==> config.mk <==
export PLATFORM = asap7
export DESIGN_NAME = pio_key_poll_master_flat
export DESIGN_NICKNAME = d
export VERILOG_FILES = /design/src/rtl/pio_key_poll_master_if.sv /design/src/rtl/pio_key_poll_master.sv /design/src/flat_wrapper.sv
export SDC_FILE = /design/constraint.sdc
export NUM_CORES = 1
export LEC_CHECK = 0
export BUFFER_PORTS_ARGS = -buffer_cell BUFx2_ASAP7_75t_R
export CAP_MARGIN = 30
export CORE_MARGIN = 1.5
export CORE_UTILIZATION = 55
export CORNER = BC
export CTS_BUF_LIST = BUFx16f_ASAP7_75t_R
export CTS_CLUSTER_DIAMETER = 30
export DETAILED_ROUTE_END_ITERATION = 6
export GPL_ROUTABILITY_DRIVEN = 0
export PLACE_DENSITY_LB_ADDON = 0.08
export SLEW_MARGIN = 20
export SYNTH_ARGS = -nofsm -noshare
export SYNTH_HDL_FRONTEND = slang
export SYNTH_SLANG_ARGS = --single-unit
==> constraint.sdc <==
# times in ps, capacitances in fF
create_clock -name clk -period 276 [get_ports clk]
set_input_delay 0 -clock clk [delete_from_list [all_inputs] [get_ports clk]]
set_output_delay 0 -clock clk [all_outputs]
set_load 5 [all_outputs]
==> src/rtl/pio_key_poll_master_if.sv <==
// rtl/pio_key_poll_master_if.sv - Avalon-MM bus between the key poll master and the PIO slave.
interface pio_key_poll_master_if;
    logic [1:0]  avm_address;
    logic        avm_read;
    logic        avm_write;
    logic [31:0] avm_writedata;
    logic        avm_waitrequest;
    logic [31:0] avm_readdata;
    logic        avm_readdatavalid;

    modport master (
        output avm_address,
        output avm_read,
        output avm_write,
        output avm_writedata,
        input  avm_waitrequest,
        input  avm_readdata,
        input  avm_readdatavalid
    );

    modport slave (
        input  avm_address,
        input  avm_read,
        input  avm_write,
        input  avm_writedata,
        output avm_waitrequest,
        output avm_readdata,
        output avm_readdatavalid
    );
endinterface

==> src/rtl/pio_key_poll_master.sv <==
// rtl/pio_key_poll_master.sv - Avalon-MM master that masks PIO key irqs, then polls and debounces key levels.
module pio_key_poll_master #(
    parameter int KEY_WIDTH        = 2,
    parameter int POLL_CYCLES      = 50000,
    parameter int DEBOUNCE_SAMPLES = 4,
    parameter int TIMEOUT_CYCLES   = 15
) (
    input  logic                     clk,
    input  logic                     reset,
    pio_key_poll_master_if.master    avm,
    output logic [KEY_WIDTH-1:0]     key_level,
    output logic [KEY_WIDTH-1:0]     key_press,
    output logic [KEY_WIDTH-1:0]     key_release,
    output logic                     sample_err,
    output logic                     busy
);

    localparam int POLL_W = (POLL_CYCLES > 2) ? $clog2(POLL_CYCLES) : 1;
    localparam int TMO_W  = (TIMEOUT_CYCLES > 1) ? $clog2(TIMEOUT_CYCLES + 1) : 1;

    localparam logic [POLL_W-1:0] POLL_LOAD = POLL_W'(POLL_CYCLES - 1);
    localparam logic [TMO_W-1:0]  TMO_LAST  = TMO_W'(TIMEOUT_CYCLES - 1);
    localparam logic [3:0]        DB_TH     = 4'(DEBOUNCE_SAMPLES);
    localparam logic [1:0]        ADDR_DATA = 2'd0;
    localparam logic [1:0]        ADDR_MASK = 2'd2;

    typedef enum logic [1:0] {
        ST_INIT_WR,
        ST_IDLE,
        ST_RD_REQ,
        ST_RD_WAIT
    } state_t;

    state_t state_q, state_d;

    logic [POLL_W-1:0]    poll_cnt_q;
    logic [TMO_W-1:0]     tmo_cnt_q;

    logic                 write_q, write_d;
    logic                 read_q, read_d;
    logic [1:0]           addr_q, addr_d;
    logic                 busy_q, busy_d;
    logic                 capture, timeout;

    logic                 samp_vld_q;
    logic [KEY_WIDTH-1:0] samp_q;

    logic [KEY_WIDTH-1:0] cand_q, cand_d;
    logic [3:0]           cnt_q, cnt_d;
    logic [KEY_WIDTH-1:0] level_q, level_d;
    logic [KEY_WIDTH-1:0] press_q, press_d;
    logic [KEY_WIDTH-1:0] rel_q, rel_d;
    logic                 err_q;

    // Only the low key bits of the PIO data word carry information.
    logic                 unused_rd;
    assign unused_rd = ^avm.avm_readdata[31:KEY_WIDTH];

    always_ff @(posedge clk) begin
        if (reset) begin
            state_q <= ST_INIT_WR;
        end else begin
            state_q <= state_d;
        end
    end

    always_comb begin
        state_d = state_q;
        case (state_q)
            ST_INIT_WR: if (!avm.avm_waitrequest) state_d = ST_IDLE;
            ST_IDLE:    if (poll_cnt_q == '0)     state_d = ST_RD_REQ;
            ST_RD_REQ:  if (!avm.avm_waitrequest) state_d = ST_RD_WAIT;
            ST_RD_WAIT: begin
                if (avm.avm_readdatavalid || (tmo_cnt_q == TMO_LAST)) begin
                    state_d = ST_IDLE;
                end
            end
            default:    state_d = ST_INIT_WR;
        endcase
    end

    // Command outputs are registered from the next state so they move on the
    // edge that samples waitrequest low.
    always_comb begin
        write_d = (state_d == ST_INIT_WR);
        read_d  = (state_d == ST_RD_REQ);
        addr_d  = (state_d == ST_INIT_WR) ? ADDR_MASK : ADDR_DATA;
        busy_d  = (state_d != ST_IDLE);
        capture = (state_q == ST_RD_WAIT) && avm.avm_readdatavalid;
        timeout = (state_q == ST_RD_WAIT) && !avm.avm_readdatavalid && (tmo_cnt_q == TMO_LAST);
    end

    always_ff @(posedge clk) begin
        if (reset) begin
            write_q    <= 1'b1;
            read_q     <= 1'b0;
            addr_q     <= ADDR_MASK;
            busy_q     <= 1'b1;
            poll_cnt_q <= POLL_LOAD;
            tmo_cnt_q  <= '0;
            err_q      <= 1'b0;
            samp_vld_q <= 1'b0;
            samp_q     <= '0;
        end else begin
            write_q    <= write_d;
            read_q     <= read_d;
            addr_q     <= addr_d;
            busy_q     <= busy_d;
            // Counter sits at the reload value outside IDLE, so entry starts at POLL_CYCLES-1.
            if (state_q != ST_IDLE) begin
                poll_cnt_q <= POLL_LOAD;
            end else begin
                poll_cnt_q <= poll_cnt_q - 1'b1;
            end
            if (state_q == ST_RD_REQ) begin
                tmo_cnt_q <= '0;
            end else if (state_q == ST_RD_WAIT) begin
                tmo_cnt_q <= tmo_cnt_q + 1'b1;
            end
            if (timeout) begin
                err_q <= 1'b1;
            end
            samp_vld_q <= capture;
            if (capture) begin
                samp_q <= avm.avm_readdata[KEY_WIDTH-1:0];
            end
        end
    end

    // Whole-vector debounce: any bit change restarts the run for all bits.
    always_comb begin
        cand_d  = cand_q;
        cnt_d   = cnt_q;
        level_d = level_q;
        press_d = '0;
        rel_d   = '0;
        if (samp_vld_q) begin
            if (samp_q != cand_q) begin
                cand_d = samp_q;
                cnt_d  = 4'd1;
            end else if (cnt_q != 4'd15) begin
                cnt_d = cnt_q + 4'd1;
            end
            if ((cnt_d >= DB_TH) && (cand_d != level_q)) begin
                level_d = cand_d;
                press_d = cand_d & ~level_q;
                rel_d   = ~cand_d & level_q;
            end
        end
    end

    always_ff @(posedge clk) begin
        if (reset) begin
            cand_q  <= '0;
            cnt_q   <= '0;
            level_q <= '0;
            press_q <= '0;
            rel_q   <= '0;
        end else begin
            cand_q  <= cand_d;
            cnt_q   <= cnt_d;
            level_q <= level_d;
            press_q <= press_d;
            rel_q   <= rel_d;
        end
    end

    assign avm.avm_address   = addr_q;
    assign avm.avm_read      = read_q;
    assign avm.avm_write     = write_q;
    assign avm.avm_writedata = 32'd0;

    assign key_level   = level_q;
    assign key_press   = press_q;
    assign key_release = rel_q;
    assign sample_err  = err_q;
    assign busy        = busy_q;

endmodule

==> src/flat_wrapper.sv <==
// flat-port wrapper written by rule: the top's interface ports become plain ports
module pio_key_poll_master_flat 
#(
    parameter int KEY_WIDTH        = 2,
    parameter int POLL_CYCLES      = 50000,
    parameter int DEBOUNCE_SAMPLES = 4,
    parameter int TIMEOUT_CYCLES   = 15
)
  (clk, reset, key_level, key_press, key_release, sample_err, busy, avm_avm_address, avm_avm_read, avm_avm_write, avm_avm_writedata, avm_avm_waitrequest, avm_avm_readdata, avm_avm_readdatavalid);
  pio_key_poll_master_if avm_i ();
  input  logic clk;
  input  logic reset;
  output logic [KEY_WIDTH-1:0] key_level;
  output logic [KEY_WIDTH-1:0] key_press;
  output logic [KEY_WIDTH-1:0] key_release;
  output logic sample_err;
  output logic busy;
  output wire logic [$bits(avm_i.avm_address)-1:0] avm_avm_address;
  output wire logic [$bits(avm_i.avm_read)-1:0] avm_avm_read;
  output wire logic [$bits(avm_i.avm_write)-1:0] avm_avm_write;
  output wire logic [$bits(avm_i.avm_writedata)-1:0] avm_avm_writedata;
  input wire logic [$bits(avm_i.avm_waitrequest)-1:0] avm_avm_waitrequest;
  input wire logic [$bits(avm_i.avm_readdata)-1:0] avm_avm_readdata;
  input wire logic [$bits(avm_i.avm_readdatavalid)-1:0] avm_avm_readdatavalid;
  assign avm_avm_address = avm_i.avm_address;
  assign avm_avm_read = avm_i.avm_read;
  assign avm_avm_write = avm_i.avm_write;
  assign avm_avm_writedata = avm_i.avm_writedata;
  assign avm_i.avm_waitrequest = avm_avm_waitrequest;
  assign avm_i.avm_readdata = avm_avm_readdata;
  assign avm_i.avm_readdatavalid = avm_avm_readdatavalid;
  pio_key_poll_master #(.KEY_WIDTH(KEY_WIDTH), .POLL_CYCLES(POLL_CYCLES), .DEBOUNCE_SAMPLES(DEBOUNCE_SAMPLES), .TIMEOUT_CYCLES(TIMEOUT_CYCLES)) u_core (.clk(clk), .reset(reset), .avm(avm_i), .key_level(key_level), .key_press(key_press), .key_release(key_release), .sample_err(sample_err), .busy(busy));
endmodule
# Word level (Yosys, flattened, before mapping)
# Index checks and enable logic that the tools add are counted.
dict set report classes {
  add_sub_neg 3
  n_reduce_logical 13
  magnitude_cmp 1
  mux 11
  bitwise_logic 6
  eq_ne 10
}
# op n
set op_table {}
lappend op_table {{16-bit zero test} 1}
lappend op_table {{16-bit by 1-bit subtractor with 16-bit output, second input constant} 1}
lappend op_table {{2-bit 2-to-1 mux} 7}
lappend op_table {{4-bit 2-to-1 mux} 3}
lappend op_table {{4-bit by 1-bit adder with 4-bit output, second input constant} 2}
lappend op_table {{2-bit one-hot mux with 4 select lines} 1}
lappend op_table {{2-bit equality test, second input constant} 3}
lappend op_table {{2-bit bitwise AND} 2}
lappend op_table {{4-bit equality test, second input constant} 1}
lappend op_table {{4-bit by 3-bit >= comparator with 1-bit output, second input constant} 1}
lappend op_table {{1-bit logical AND} 4}
lappend op_table {{2-bit zero test} 2}
lappend op_table {{2-bit by 1-bit inequality test with 1-bit output, second input constant} 2}
lappend op_table {{2-bit inequality test} 2}
lappend op_table {{4-bit inequality test, second input constant} 1}
lappend op_table {{2-bit NOT} 2}
lappend op_table {{2-bit OR reduction} 2}
lappend op_table {{3-bit OR reduction} 1}
lappend op_table {{2-bit by 1-bit equality test with 1-bit output, second input constant} 1}
lappend op_table {{1-bit NOT} 2}
lappend op_table {{2-bit AND reduction} 1}
lappend op_table {{1-bit zero test} 1}
lappend op_table {{1-bit logical OR} 1}
dict set report totals {
  elab_cells 59
  inputBits 36
  out_inout_bits 44
  ff_bits 43
}

# Logic depth before layout (Yosys ltp)
# Gate-level depths: netlist of run 1.
dict set report depth {
  word_depth 8
  depth_mapped 5
  mapped_depth_nobuf 4
}

# Least setup slack after synthesis of run 1
# OpenSTA, ideal clock, no wires.
dict set report synth_timing {
  path_kind {flip-flop to flip-flop}
  from {reg u_core.poll_cnt_q[0]}
  to {reg u_core.poll_cnt_q[14]}
  period_less_slack_ps 168.0
  n_path_buf 1
  t_arrival_ps 153.0
  path_stages_with_launch 6
  setup_slack_ps 108.0
  required_time_ps 261.0
  setup_ps 15.0
  cell_sequence {DFFHQNx1 AND4x1 BUFx6f AND5x2 AO21x1 AO21x2}
}
dict set report synth_between {
  elab_chain_cells 1
}
# item line
set synth_lines {}
lappend synth_lines {{start: declaration} pio_key_poll_master.sv:36} ;# logic [POLL_W-1:0] poll_cnt_q;
lappend synth_lines {{start signal: assignment} pio_key_poll_master.sv:113} ;# poll_cnt_q <= poll_cnt_q - 1'b1;
lappend synth_lines {{16-bit by 1-bit subtractor with 16-bit output} pio_key_poll_master.sv:113}
# Every way passes these cells.
# A chain may end at the register's enable or synchronous reset.

# Final worst setup path of run 1
dict set report layout_timing {
  from {reg u_core.samp_q[1]}
  to {reg u_core.press_q[0], in the netlist u_core.key_press[0]}
}
dict set report layout_between {
  elab_chain_cells 7
  word_cells_on_any_way 11
  cone_classes {1 x order compare; 2 x eq/ne; 4 x mux; 2 x bitwise; 2 x reduce/logical}
}
# item line
set layout_lines {}
lappend layout_lines {{start: declaration} pio_key_poll_master.sv:46} ;# logic [KEY_WIDTH-1:0] samp_q;
lappend layout_lines {{start signal: assignment} pio_key_poll_master.sv:125} ;# samp_q <= avm.avm_readdata[KEY_WIDTH-1:0];
lappend layout_lines {{2-bit inequality test} pio_key_poll_master.sv:138} ;# if (samp_q != cand_q) begin
lappend layout_lines {{4-bit 2-to-1 mux / 2-bit 2-to-1 mux (equally long branches)} pio_key_poll_master.sv:138}
lappend layout_lines {{4-bit 2-to-1 mux / 2-bit 2-to-1 mux (equally long branches)} pio_key_poll_master.sv:137} ;# if (samp_vld_q) begin
lappend layout_lines {{4-bit by 3-bit >= comparator with 1-bit output / 2-bit inequality test (equally long branches)} pio_key_poll_master.sv:144} ;# if ((cnt_d >= DB_TH) && (cand_d != level_q)) begin
lappend layout_lines {{1-bit logical AND} pio_key_poll_master.sv:144}
lappend layout_lines {{1-bit NOT (no line)} --}
lappend layout_lines {{3-bit OR reduction (no line)} --}
lappend layout_lines {{end signal: assignment} pio_key_poll_master.sv:163} ;# press_q <= press_d;
lappend layout_lines {{end: declaration} pio_key_poll_master.sv:51} ;# logic [KEY_WIDTH-1:0] press_q, press_d;
# Parallel ways exist; a longest one is shown, timed or not. The select of a mux whose other input is x is not followed.

==> results of run 1 <==
## layer usage
metal	wire length (um)	up-vias	global-route usage, %
M4	51	23	2.96
M2	195	974	12.3
M7	0	-	0
M1	-	716	-
M6	0	0	0
M3	214	111	9.88
M5	12	0	1.30
## area by class of cell
type / count / area (um^2)
Clock buffer: 5 / 1.60
Clock inverter: 2 / 0.102
Fill cell: 288 / 18.4
Inverter: 22 / 0.962
Multi-Input combinational cell: 120 / 13.8
Sequential cell: 41 / 12.0
Tap cell: 52 / 1.52
Tie cell: 33 / 1.44
Timing Repair Buffer: 24 / 1.75
## layout by cell type (no fill, tap or decap), types with 3 or more instances in the layout
cell | Yosys | layout
DFFHQNx1 | 41 | 41
TIELOx1 | 1 | 33
BUFx2 | 38 | 24
INVx1 | 22 | 23
XNOR2x2 | 10 | 10
OR2x2 | 10 | 10
OA211x2 | 10 | 10
NAND2x1 | 9 | 9
AOI21x1 | 9 | 9
NOR2x1 | 8 | 8
AO21x1 | 8 | 8
AND3x1 | 7 | 7
AND4x1 | 6 | 6
XOR2x2 | 6 | 6
OR3x1 | 5 | 5
AND2x2 | 5 | 5
BUFx16f | 0 | 5
OAI21x1 | 4 | 4
AND5x1 | 3 | 3
AND4x2 | 3 | 3
NAND3x1 | 3 | 3
## registers in the layout (all words and copies together) (netlist names)
register,count
u_core.poll_cnt_q,16
u_core.cnt_q,4
u_core.tmo_cnt_q,4
u_core.cand_q,2
u_core.key_level,2
u_core.key_press,2
u_core.key_release,2
u_core.samp_q,2
u_core.state_q,2
u_core.avm.avm_address,1
u_core.avm.avm_read,1
u_core.busy,1
u_core.samp_vld_q,1
u_core.sample_err,1
## cells by family after synthesis
| family | Yosys count | synth area share, % |
|---|---|---|
| compound gates | 36 | 13.4 |
| xor+xnor | 17 | 9.12 |
| buf+inv | 65 | 14.2 |
| flops | 41 | 39.8 |
| other cells | 1 | 0.146 |
| simple gates | 67 | 23.3 |
## worst max-delay path, cell delays in order (launching register included)
cell and delay [ps]:
DFFHQNx1 47, XOR2x2 26, OR3x1 44, NOR2x1 26, AND4x1 25
## path summary, 6_finish.rpt
kind,startpoint,endpoint,slack [ps],cells past startpoint
min,avm_avm_readdata[1],u_core.samp_q[1],2,3
min reg2reg,u_core.key_level[0],u_core.key_press[0],44,1
max,u_core.samp_q[1],u_core.key_press[0],96,4
max reg2reg,u_core.samp_q[1],u_core.key_press[0],96,4
## power by group through the flow
stage / Sequential (uW) / Clock (uW) / Combinational (uW)
6_report: 229 / 254 / 36.2
3_3_place_gp: 234 / 0 / 32.9
4_1_cts: 229 / 255 / 35.6
3_5_place_dp: 234 / 0 / 33.1
5_1_grt: 229 / 261 / 38.0
2_1_floorplan: 234 / 0 / 40.7
## stage by stage
stage,cell area [um^2],setup WS [ps],total power [uW]
detailed placement,30.8,95.6,267
CTS,33.1,97.3,520
floorplan,31.4,108,275
finish,33.1,96.0,519
global route,33.1,92.4,528
global placement,30.8,97.4,267
==> results.sh, run 1 <==
export IMPL_dieHeight_um=10.4
export IMPL_cts_buffers=5
export IMPL_die_w_um=10.4
export IMPL_synthTopCellsByCount="41 x DFFHQNx1, 38 x BUFx2, 22 x INVx1"
export IMPL_numClockSinks=41
export IMPL_ys_async_sr_fraction_pct=0
export IMPL_cts_clk_slew_worst_paths_ps=8
export IMPL_grt_pass1_wl_um=768
export IMPL_hold_viol=0
export IMPL_syn_avg_cell_area_um2=0.132
export IMPL_hold_class="input pin to flop"
export IMPL_syn_to_final_growth_pct=10.2
export IMPL_post_synth_top_area_cell="DFFHQNx1"
export IMPL_ys_ff_latch=41
export IMPL_maxSlewHeadroom_pct=71.0
export IMPL_grt_total_usage_pct=5.42
export IMPL_clk_latency_ps=31
export IMPL_drt_initial_drc_count=31
export IMPL_yosys_warnings=1
export IMPL_final_layout_size_suffix_gt1_share_pct=34.4
export IMPL_rsz0062_at_grt="no"
export IMPL_diodes=0
export IMPL_grt_max_degree=21
export IMPL_ant_nets=0
export IMPL_vias_per_cell=6.10
export IMPL_drc_errors=0
export IMPL_setup_viol=0
export IMPL_netlist_instances=227
export IMPL_combPwrFrac_pct=7.0
export IMPL_synthFlopType="DFFHQNx1"
export IMPL_maxCapViolCount=0
export IMPL_cts_tree="done"
export IMPL_wl_per_cell_um=1.58
export IMPL_ios=80
export IMPL_pwr_share_clk_pct=48.9
export IMPL_grt_overflow_total=0
export IMPL_postCtsResizedCells=0
export IMPL_holdWs_ps=2.15
export IMPL_start_util_pct=58.3
export IMPL_p_int_uw=402
export IMPL_synth_distinct_cells=35
export IMPL_p_per_area_nw_per_um2=15700
export IMPL_firstDrtPassIters=2
export IMPL_die_area_um2=108
export IMPL_yosysMostFrequentCell="DFFHQNx1"
export IMPL_final_min_clock_period_ps=180
export IMPL_setup_tns_final_ps=0
export IMPL_synth_top_area_share_pct=39.8
export IMPL_ir_drop_v=0.00467
export IMPL_leakagePower_uw=0.0204
export IMPL_tightestPinTransition_ps=93.0
export IMPL_worstSetupPathType="flop to flop"
export IMPL_endpoint_kind="flop"
export IMPL_power_switching_uw=117
export IMPL_clock_root_buffer="BUFx16f"
export IMPL_vias=1824
export IMPL_post_route_period_util_pct=65.2
export IMPL_dpl_cell_count=284
export IMPL_yosysSeqAreaShare_pct=39.8
export IMPL_grt_pass1_vias=1673
export IMPL_critical_path_arrival_ps=199
export IMPL_nets=283
export IMPL_fmax_ghz=5.56
export IMPL_core_um2=51.6
export IMPL_port_buffers=16
export IMPL_switching_share_pct=22.6
export IMPL_htree_levels=2
export IMPL_cp_max_fo=10
export IMPL_seq_power_share_pct=44.1
export IMPL_utilization_pct=64.3
export IMPL_critPathRequiredTime_ps=295
export IMPL_syn_area_um2=30.0
export IMPL_finalMaxSlewViolations=0
export IMPL_layout_cells_non_filler=299
export IMPL_hold_buffers=8
export IMPL_clock_skew_ps=1.93
export IMPL_status="completed"
export IMPL_hpwl_um=356
export IMPL_cts_post_setup_buffers_inserted=0
export IMPL_cp_start_kind="flop"
export IMPL_clk_path_buf_depth=2
export IMPL_rows=26
export IMPL_synthTopCellsByArea="DFFHQNx1 40%, BUFx2 9.2%, XNOR2x2 5.3%, OA211x2 3.9%, AOI21x1 3.5%"
export IMPL_routed_wl_um=473
(Power assumes the default switching activity.)
==> inputs of run 2 (changes only) <==
ABC_AREA = 1   (was not set)
CORE_UTILIZATION = 47   (was 55)
clock period = 160 ps   (was 276 ps; I/O delays follow)
==> run 2 against run 1 <==
  * Power increased by 75%
  * Area after synthesis increased by 5.1%
  * Clock power increased by 73%
  * Register-to-register slack got worse by 90 ps
  * Critical path type unchanged
  * Highest routed layer unchanged
  * Hold slack got worse by 0.17 ps
  * Global-route usage decreased by 0.41 points
  * Clock skew increased by 0.072 ps
  * Sequential power increased by 72%
  * Critical path depth increased by 4
==> results.sh, run 2 <==
export IMPL_yosys_warnings=1
export IMPL_layout_cells_non_filler=382
export IMPL_drt_initial_drc_count=22
export IMPL_grt_total_usage_pct=5.01
export IMPL_clk_path_buf_depth=2
export IMPL_power_switching_uw=207
export IMPL_grt_pass1_vias=1961
export IMPL_endpoint="u_core.poll_cnt_q[14]"
export IMPL_grt_pass1_wl_um=808
export IMPL_pwr_share_clk_pct=48.5
export IMPL_ys_async_sr_fraction_pct=0
export IMPL_wl_m3_um=222
export IMPL_seq_power_share_pct=43.5
export IMPL_diodes=0
export IMPL_fillers=349
export IMPL_ys_ff_latch=41
export IMPL_htree_levels=2
export IMPL_vias=1992
export IMPL_final_min_clock_period_ps=154
export IMPL_nets=359
export IMPL_dieHeight_um=11.2
export IMPL_drc_errors=0
export IMPL_start_util_pct=49.5
export IMPL_yosysMostFrequentCell="DFFHQNx1"
export IMPL_yosysSeqAreaShare_pct=37.9
export IMPL_grt_max_degree=13
export IMPL_core_um2=63.8
export IMPL_ir_drop_v=0.00754
export IMPL_cp_max_fo=5
export IMPL_setup_viol=0
export IMPL_reg2reg_to="u_core.poll_cnt_q[14]"
export IMPL_post_synth_top_area_cell="DFFHQNx1"
export IMPL_r2r_start="u_core.poll_cnt_q[5]"
export IMPL_netlist_instances=266
export IMPL_final_layout_size_suffix_gt1_share_pct=29.0
export IMPL_wl_m4_um=27
export IMPL_combPwrFrac_pct=7.9
export IMPL_rsz0062_at_grt="no"
export IMPL_setup_tns_final_ps=0
export IMPL_switching_share_pct=22.9
export IMPL_hold_class="input pin to flop"
export IMPL_port_buffers=16
export IMPL_cts_buffers=5
export IMPL_leakagePower_uw=0.0247
export IMPL_routed_wl_um=486
export IMPL_grt_overflow_total=0
export IMPL_cp_start_kind="flop"
export IMPL_hold_viol=0
export IMPL_vias_per_cell=5.21
export IMPL_critPathRequiredTime_ps=187
export IMPL_post_route_period_util_pct=96.2
export IMPL_clock_skew_ps=2.00
export IMPL_synth_distinct_cells=27
export IMPL_cts_tree="done"
export IMPL_syn_avg_cell_area_um2=0.119
export IMPL_dpl_cell_count=366
export IMPL_worstSetupPathType="flop to flop"
export IMPL_die_w_um=11.2
export IMPL_hpwl_um=394
export IMPL_clock_root_buffer="BUFx16f"
export IMPL_utilization_pct=60.1
export IMPL_synthTopCellsByArea="DFFHQNx1 38%, NOR2x1 9.1%, BUFx2 8.8%, NAND2x1 6.9%, OAI21x1 5.9%"
export IMPL_maxCapViolCount=0
export IMPL_maxSlewHeadroom_pct=86.0
export IMPL_final_cell_mix="40 x DFFHQNx1, 39 x INVx1, 33 x NOR2x1, 33 x TIELOx1, 33 x BUFx3"
export IMPL_top_regs="u_core.poll_cnt_q (16), u_core.cnt_q (4), u_core.tmo_cnt_q (4)"
export IMPL_firstDrtPassIters=2
export IMPL_synth_top_area_share_pct=37.9
export IMPL_ff2ff_path_depth=8
export IMPL_fmax_ghz=6.49
export IMPL_wl_per_cell_um=1.27
export IMPL_holdWs_ps=1.98
export IMPL_critical_path_arrival_ps=181
export IMPL_rows=29
export IMPL_ant_nets=0
export IMPL_tightestPinTransition_ps=44.8
export IMPL_mostFrequentLayoutCell="DFFHQNx1"
export IMPL_p_int_uw=699
export IMPL_cts_clk_slew_worst_paths_ps=8
export IMPL_p_per_area_nw_per_um2=23600
export IMPL_largest_register="u_core.poll_cnt_q"
export IMPL_crit_path_start="u_core.poll_cnt_q[5]"
export IMPL_status="completed"
export IMPL_endpoint_kind="flop"
export IMPL_ios=80
export IMPL_synthTopCellsByCount="41 x DFFHQNx1, 38 x BUFx2, 37 x INVx1"
export IMPL_wl_m2_um=214
export IMPL_syn_to_final_growth_pct=21.4
export IMPL_synthFlopType="DFFHQNx1"
export IMPL_die_area_um2=125
export IMPL_largest_register_ffs=16
export IMPL_syn_area_um2=31.6
export IMPL_numClockSinks=41
export IMPL_p_total_uw=906
export IMPL_clk_latency_ps=32
export IMPL_finalMaxSlewViolations=0
export IMPL_r2r_slack_ps=6
-- run 2: cell types whose count changed after synthesis, sizes merged, moves of 7 or more --
cell and change:
NOR2 +26, NAND2 +19, INV +17, OAI21 +12
OR2 -12, XNOR2 -9, AND4 -8, OA211 -7
-- run 2: cells by family after synthesis --
logic type	count (synthesis)	share of synthesized area, %
compound gates	56	19.6
xor+xnor	2	1.02
buf+inv	79	14.8
flops	41	37.9
other cells	1	0.139
simple gates	87	26.6
-- run 2: worst min-delay path by stage --
stage	start	end	slack, ps	cells past startpoint
detailed placement	reset	u_core.key_level[1]	21	2
CTS	avm_avm_readdata[1]	u_core.samp_q[1]	1	3
global route	avm_avm_readdata[1]	u_core.samp_q[1]	1	3
global placement	reset	u_core.key_level[1]	22	2
finish	avm_avm_readdata[1]	u_core.samp_q[1]	2	3
floorplan	avm_avm_waitrequest	u_core.avm.avm_address[1]	8	2
-- run 2: worst max-delay path, cell delays in order, from the launching register on --
cell,delay (ps)
DFFHQNx1,39
NAND2x1,14
NOR2x1,16
NAND2x2,18
NOR2x2,16
NAND2x2,18
NOR2x1,11
NOR2x1,9
NAND2x1,6
-- run 2: layout make-up --
| class | count | area (um^2) | share of cell area (%) |
|---|---|---|---|
| timing repair buffer | 58 | 4.86 | 12.7 |
| clock inverter | 3 | 0.131 | 0.342 |
| multi-input combinational | 145 | 14.9 | 38.9 |
| clock buffer | 5 | 1.60 | 4.18 |
| tie | 33 | 1.44 | 3.76 |
| sequential | 41 | 12.0 | 31.2 |
| tap | 58 | 1.69 | 4.41 |
| inverter | 39 | 1.75 | 4.56 |
-- run 2: per-layer routing --
metal  share of wire [%]  up-vias  global-route usage (%)
M2                    44     1023                    11.0
M4                   5.6       26                    2.03
M5                   4.5        0                    1.77
M1                     -      880                       -
M6                     0        0                       0
M3                    46       63                    9.62
M7                     0        -                       0
-- run 2: stage by stage --
step	area, um^2	worst slack, ps
final	38.3	6.01
after global routing	38.3	0.384
after CTS	38.2	4.29
after detailed placement	36.0	2.87
after global placement	36.0	3.25
after floorplan	33.0	-11.8
-- run 2: power groups by stage --
stage               combinational [uW]  sequential [uW]  clock, uW
floorplan                         72.9              404          0
CTS                               71.4              394        444
global route                      75.2              394        457
global placement                  67.6              403          0
detailed placement                67.6              403          0
finish                            71.9              394        439
-- run 2: what timing repair did --
action	in CTS	in global routing
gates resized for setup	0	1
endpoints found under the setup margin	0	3
hold buffers	7	0
hold endpoints to repair	12	0
setup buffers	0	1
==> inputs of run 3 (changes only) <==
CORE_UTILIZATION = 48   (was 47)
CTS_BUF_LIST = BUFx4_ASAP7_75t_R BUFx8_ASAP7_75t_R   (was BUFx16f_ASAP7_75t_R)
==> run 3 against run 2 <==
  * Flip-flop and latch count unchanged
  * Power decreased by 23%
  * Clock skew increased by 0.088 ps
  * Clock power decreased by 45%
  * First-iteration DRC count increased by 14%
  * Via count increased by 2.0%
  * Maximum frequency decreased by 1.1%
  * Count of clock-buffer cells in the layout increased by 3
  * Wire length increased by 1.2%
  * Cell area decreased by 2.1%
  * Critical endpoint is now u_core.key_level[0]
  * Highest routed layer unchanged
==> results.sh, run 3 (same netlist as run 2, synthesis figures left out) <==
export IMPL_status="completed"
export IMPL_hpwl_um=396
export IMPL_start_util_pct=50.1
export IMPL_grt_pass1_wl_um=819
export IMPL_m4_usage_pct=1.96
export IMPL_hold_class="input pin to flop"
export IMPL_tightestPinTransition_ps=48.5
export IMPL_clock_skew_ps=2.09
export IMPL_dieHeight_um=11.1
export IMPL_grt_max_degree=13
export IMPL_wl_per_cell_um=1.28
export IMPL_final_min_clock_period_ps=156
export IMPL_syn_to_final_growth_pct=18.9
export IMPL_hp_start="avm_avm_waitrequest"
export IMPL_grt_busiest_layer="M3"
export IMPL_place_ws_ps=2.32
export IMPL_cts_buffers=5
export IMPL_largest_register_ffs=16
export IMPL_vias=2032
export IMPL_nets=362
export IMPL_cp_start_kind="flop"
export IMPL_final_layout_size_suffix_gt1_share_pct=30.9
export IMPL_m2_usage_pct=10.5
export IMPL_grt_total_usage_pct=5.07
export IMPL_htree_levels=2
export IMPL_port_buffers=16
export IMPL_leakagePower_uw=0.0235
export IMPL_die_area_um2=123
export IMPL_ios=80
export IMPL_cts_tree="done"
export IMPL_numClockSinks=41
export IMPL_setup_viol=0
export IMPL_endpoint_kind="flop"
export IMPL_cp_max_fo=5
export IMPL_r2r_start="u_core.cnt_q[0]"
export IMPL_holdWs_ps=2.61
export IMPL_rows=29
export IMPL_maxCapViolCount=0
export IMPL_cts_clk_slew_worst_paths_ps=17
export IMPL_grt_overflow_total=0
export IMPL_diodes=0
export IMPL_die_w_um=11.1
export IMPL_fmax_ghz=6.42
export IMPL_routed_wl_um=492
export IMPL_final_cell_mix="40 x DFFHQNx1, 35 x INVx1, 33 x NOR2x1, 33 x TIELOx1, 31 x BUFx3"
export IMPL_p_per_area_nw_per_um2=18700
export IMPL_grtUsagem3_pct=10.5
export IMPL_largest_register="u_core.poll_cnt_q"
export IMPL_setup_tns_final_ps=0
export IMPL_core_um2=63.0
export IMPL_drc_errors=0
export IMPL_mostFrequentLayoutCell="DFFHQNx1"
export IMPL_finalMaxSlewViolations=0
export IMPL_rsz0062_at_grt="no"
export IMPL_finalWorstSetupSlack_ps=4.26
export IMPL_clk_path_buf_depth=2
export IMPL_ant_nets=0
export IMPL_post_route_period_util_pct=97.3
export IMPL_firstDrtPassIters=2
export IMPL_hold_viol=0
export IMPL_drt_initial_drc_count=25
export IMPL_worstSetupPathType="flop to flop"
export IMPL_vias_per_cell=5.28
export IMPL_utilization_pct=59.6
export IMPL_p_total_uw=701
export IMPL_grt_pass1_vias=2011
export IMPL_maxSlewHeadroom_pct=84.8
export IMPL_critical_path_arrival_ps=188
export IMPL_clock_root_buffer="BUFx4"
export IMPL_crit_path_start="u_core.cnt_q[0]"
export IMPL_clk_latency_ps=41
export IMPL_critPathRequiredTime_ps=192
export IMPL_ir_drop_v=0.00527
export IMPL_top_regs="u_core.poll_cnt_q (16), u_core.cnt_q (4), u_core.tmo_cnt_q (4)"
[run 3: power by group]
group	switching, uW	internal, uW
clock network	121	119
logic	53.8	18.3
registers	2.35	387
total	177	524
[run 3: cell type report]
cell class / count / area [um^2]
fill: 369 / 25.4
tap: 58 / 1.69
clock buffer: 8 / 0.816
inverter: 39 / 1.76
timing repair buffer: 61 / 4.97
sequential: 41 / 12.0
tie: 33 / 1.44
multi-input combinational: 145 / 14.9
[run 3: worst paths after layout]
check | slack, ps | depth (start not counted) | endpoint
worst max register to register | 4 | 7 | u_core.key_level[0]
worst min-delay path | 3 | 5 | u_core.state_q[0]
worst max-delay path | 4 | 7 | u_core.key_level[0]
worst min register to register | 36 | 1 | u_core.poll_cnt_q[3]
[run 3: repair_timing]
action,4_1_cts,5_1_grt
setup buffers,0,1
resized for setup,0,2
endpoints found under the hold margin,15,0
hold buffers,13,0
endpoints found under the setup margin,0,2
[run 3: stage by stage]
step	cells	cell area [um^2]
after floorplan	298	33.0
after global placement	363	35.7
after detailed placement	363	35.7
after CTS	384	37.4
after global routing	385	37.6
final	385	37.6
[run 3: worst max-delay path: stages (launching register included)]
cell	delay [ps]
DFFHQNx1	54
NOR2x1	18
NAND2x1	16
OAI21x1	10
AOI21x1	14
BUFx3	18
NAND3x1	7
AOI21x1	9
[run 3: metal layers]
layer | vias up | routed length (um) | share of wire (%)
M4 | 29 | 28 | 5.7
M2 | 1051 | 206 | 42
M5 | 0 | 19 | 3.9
M6 | 0 | 0 | 0
M3 | 66 | 238 | 48
M7 | - | 0 | 0
M1 | 886 | - | -
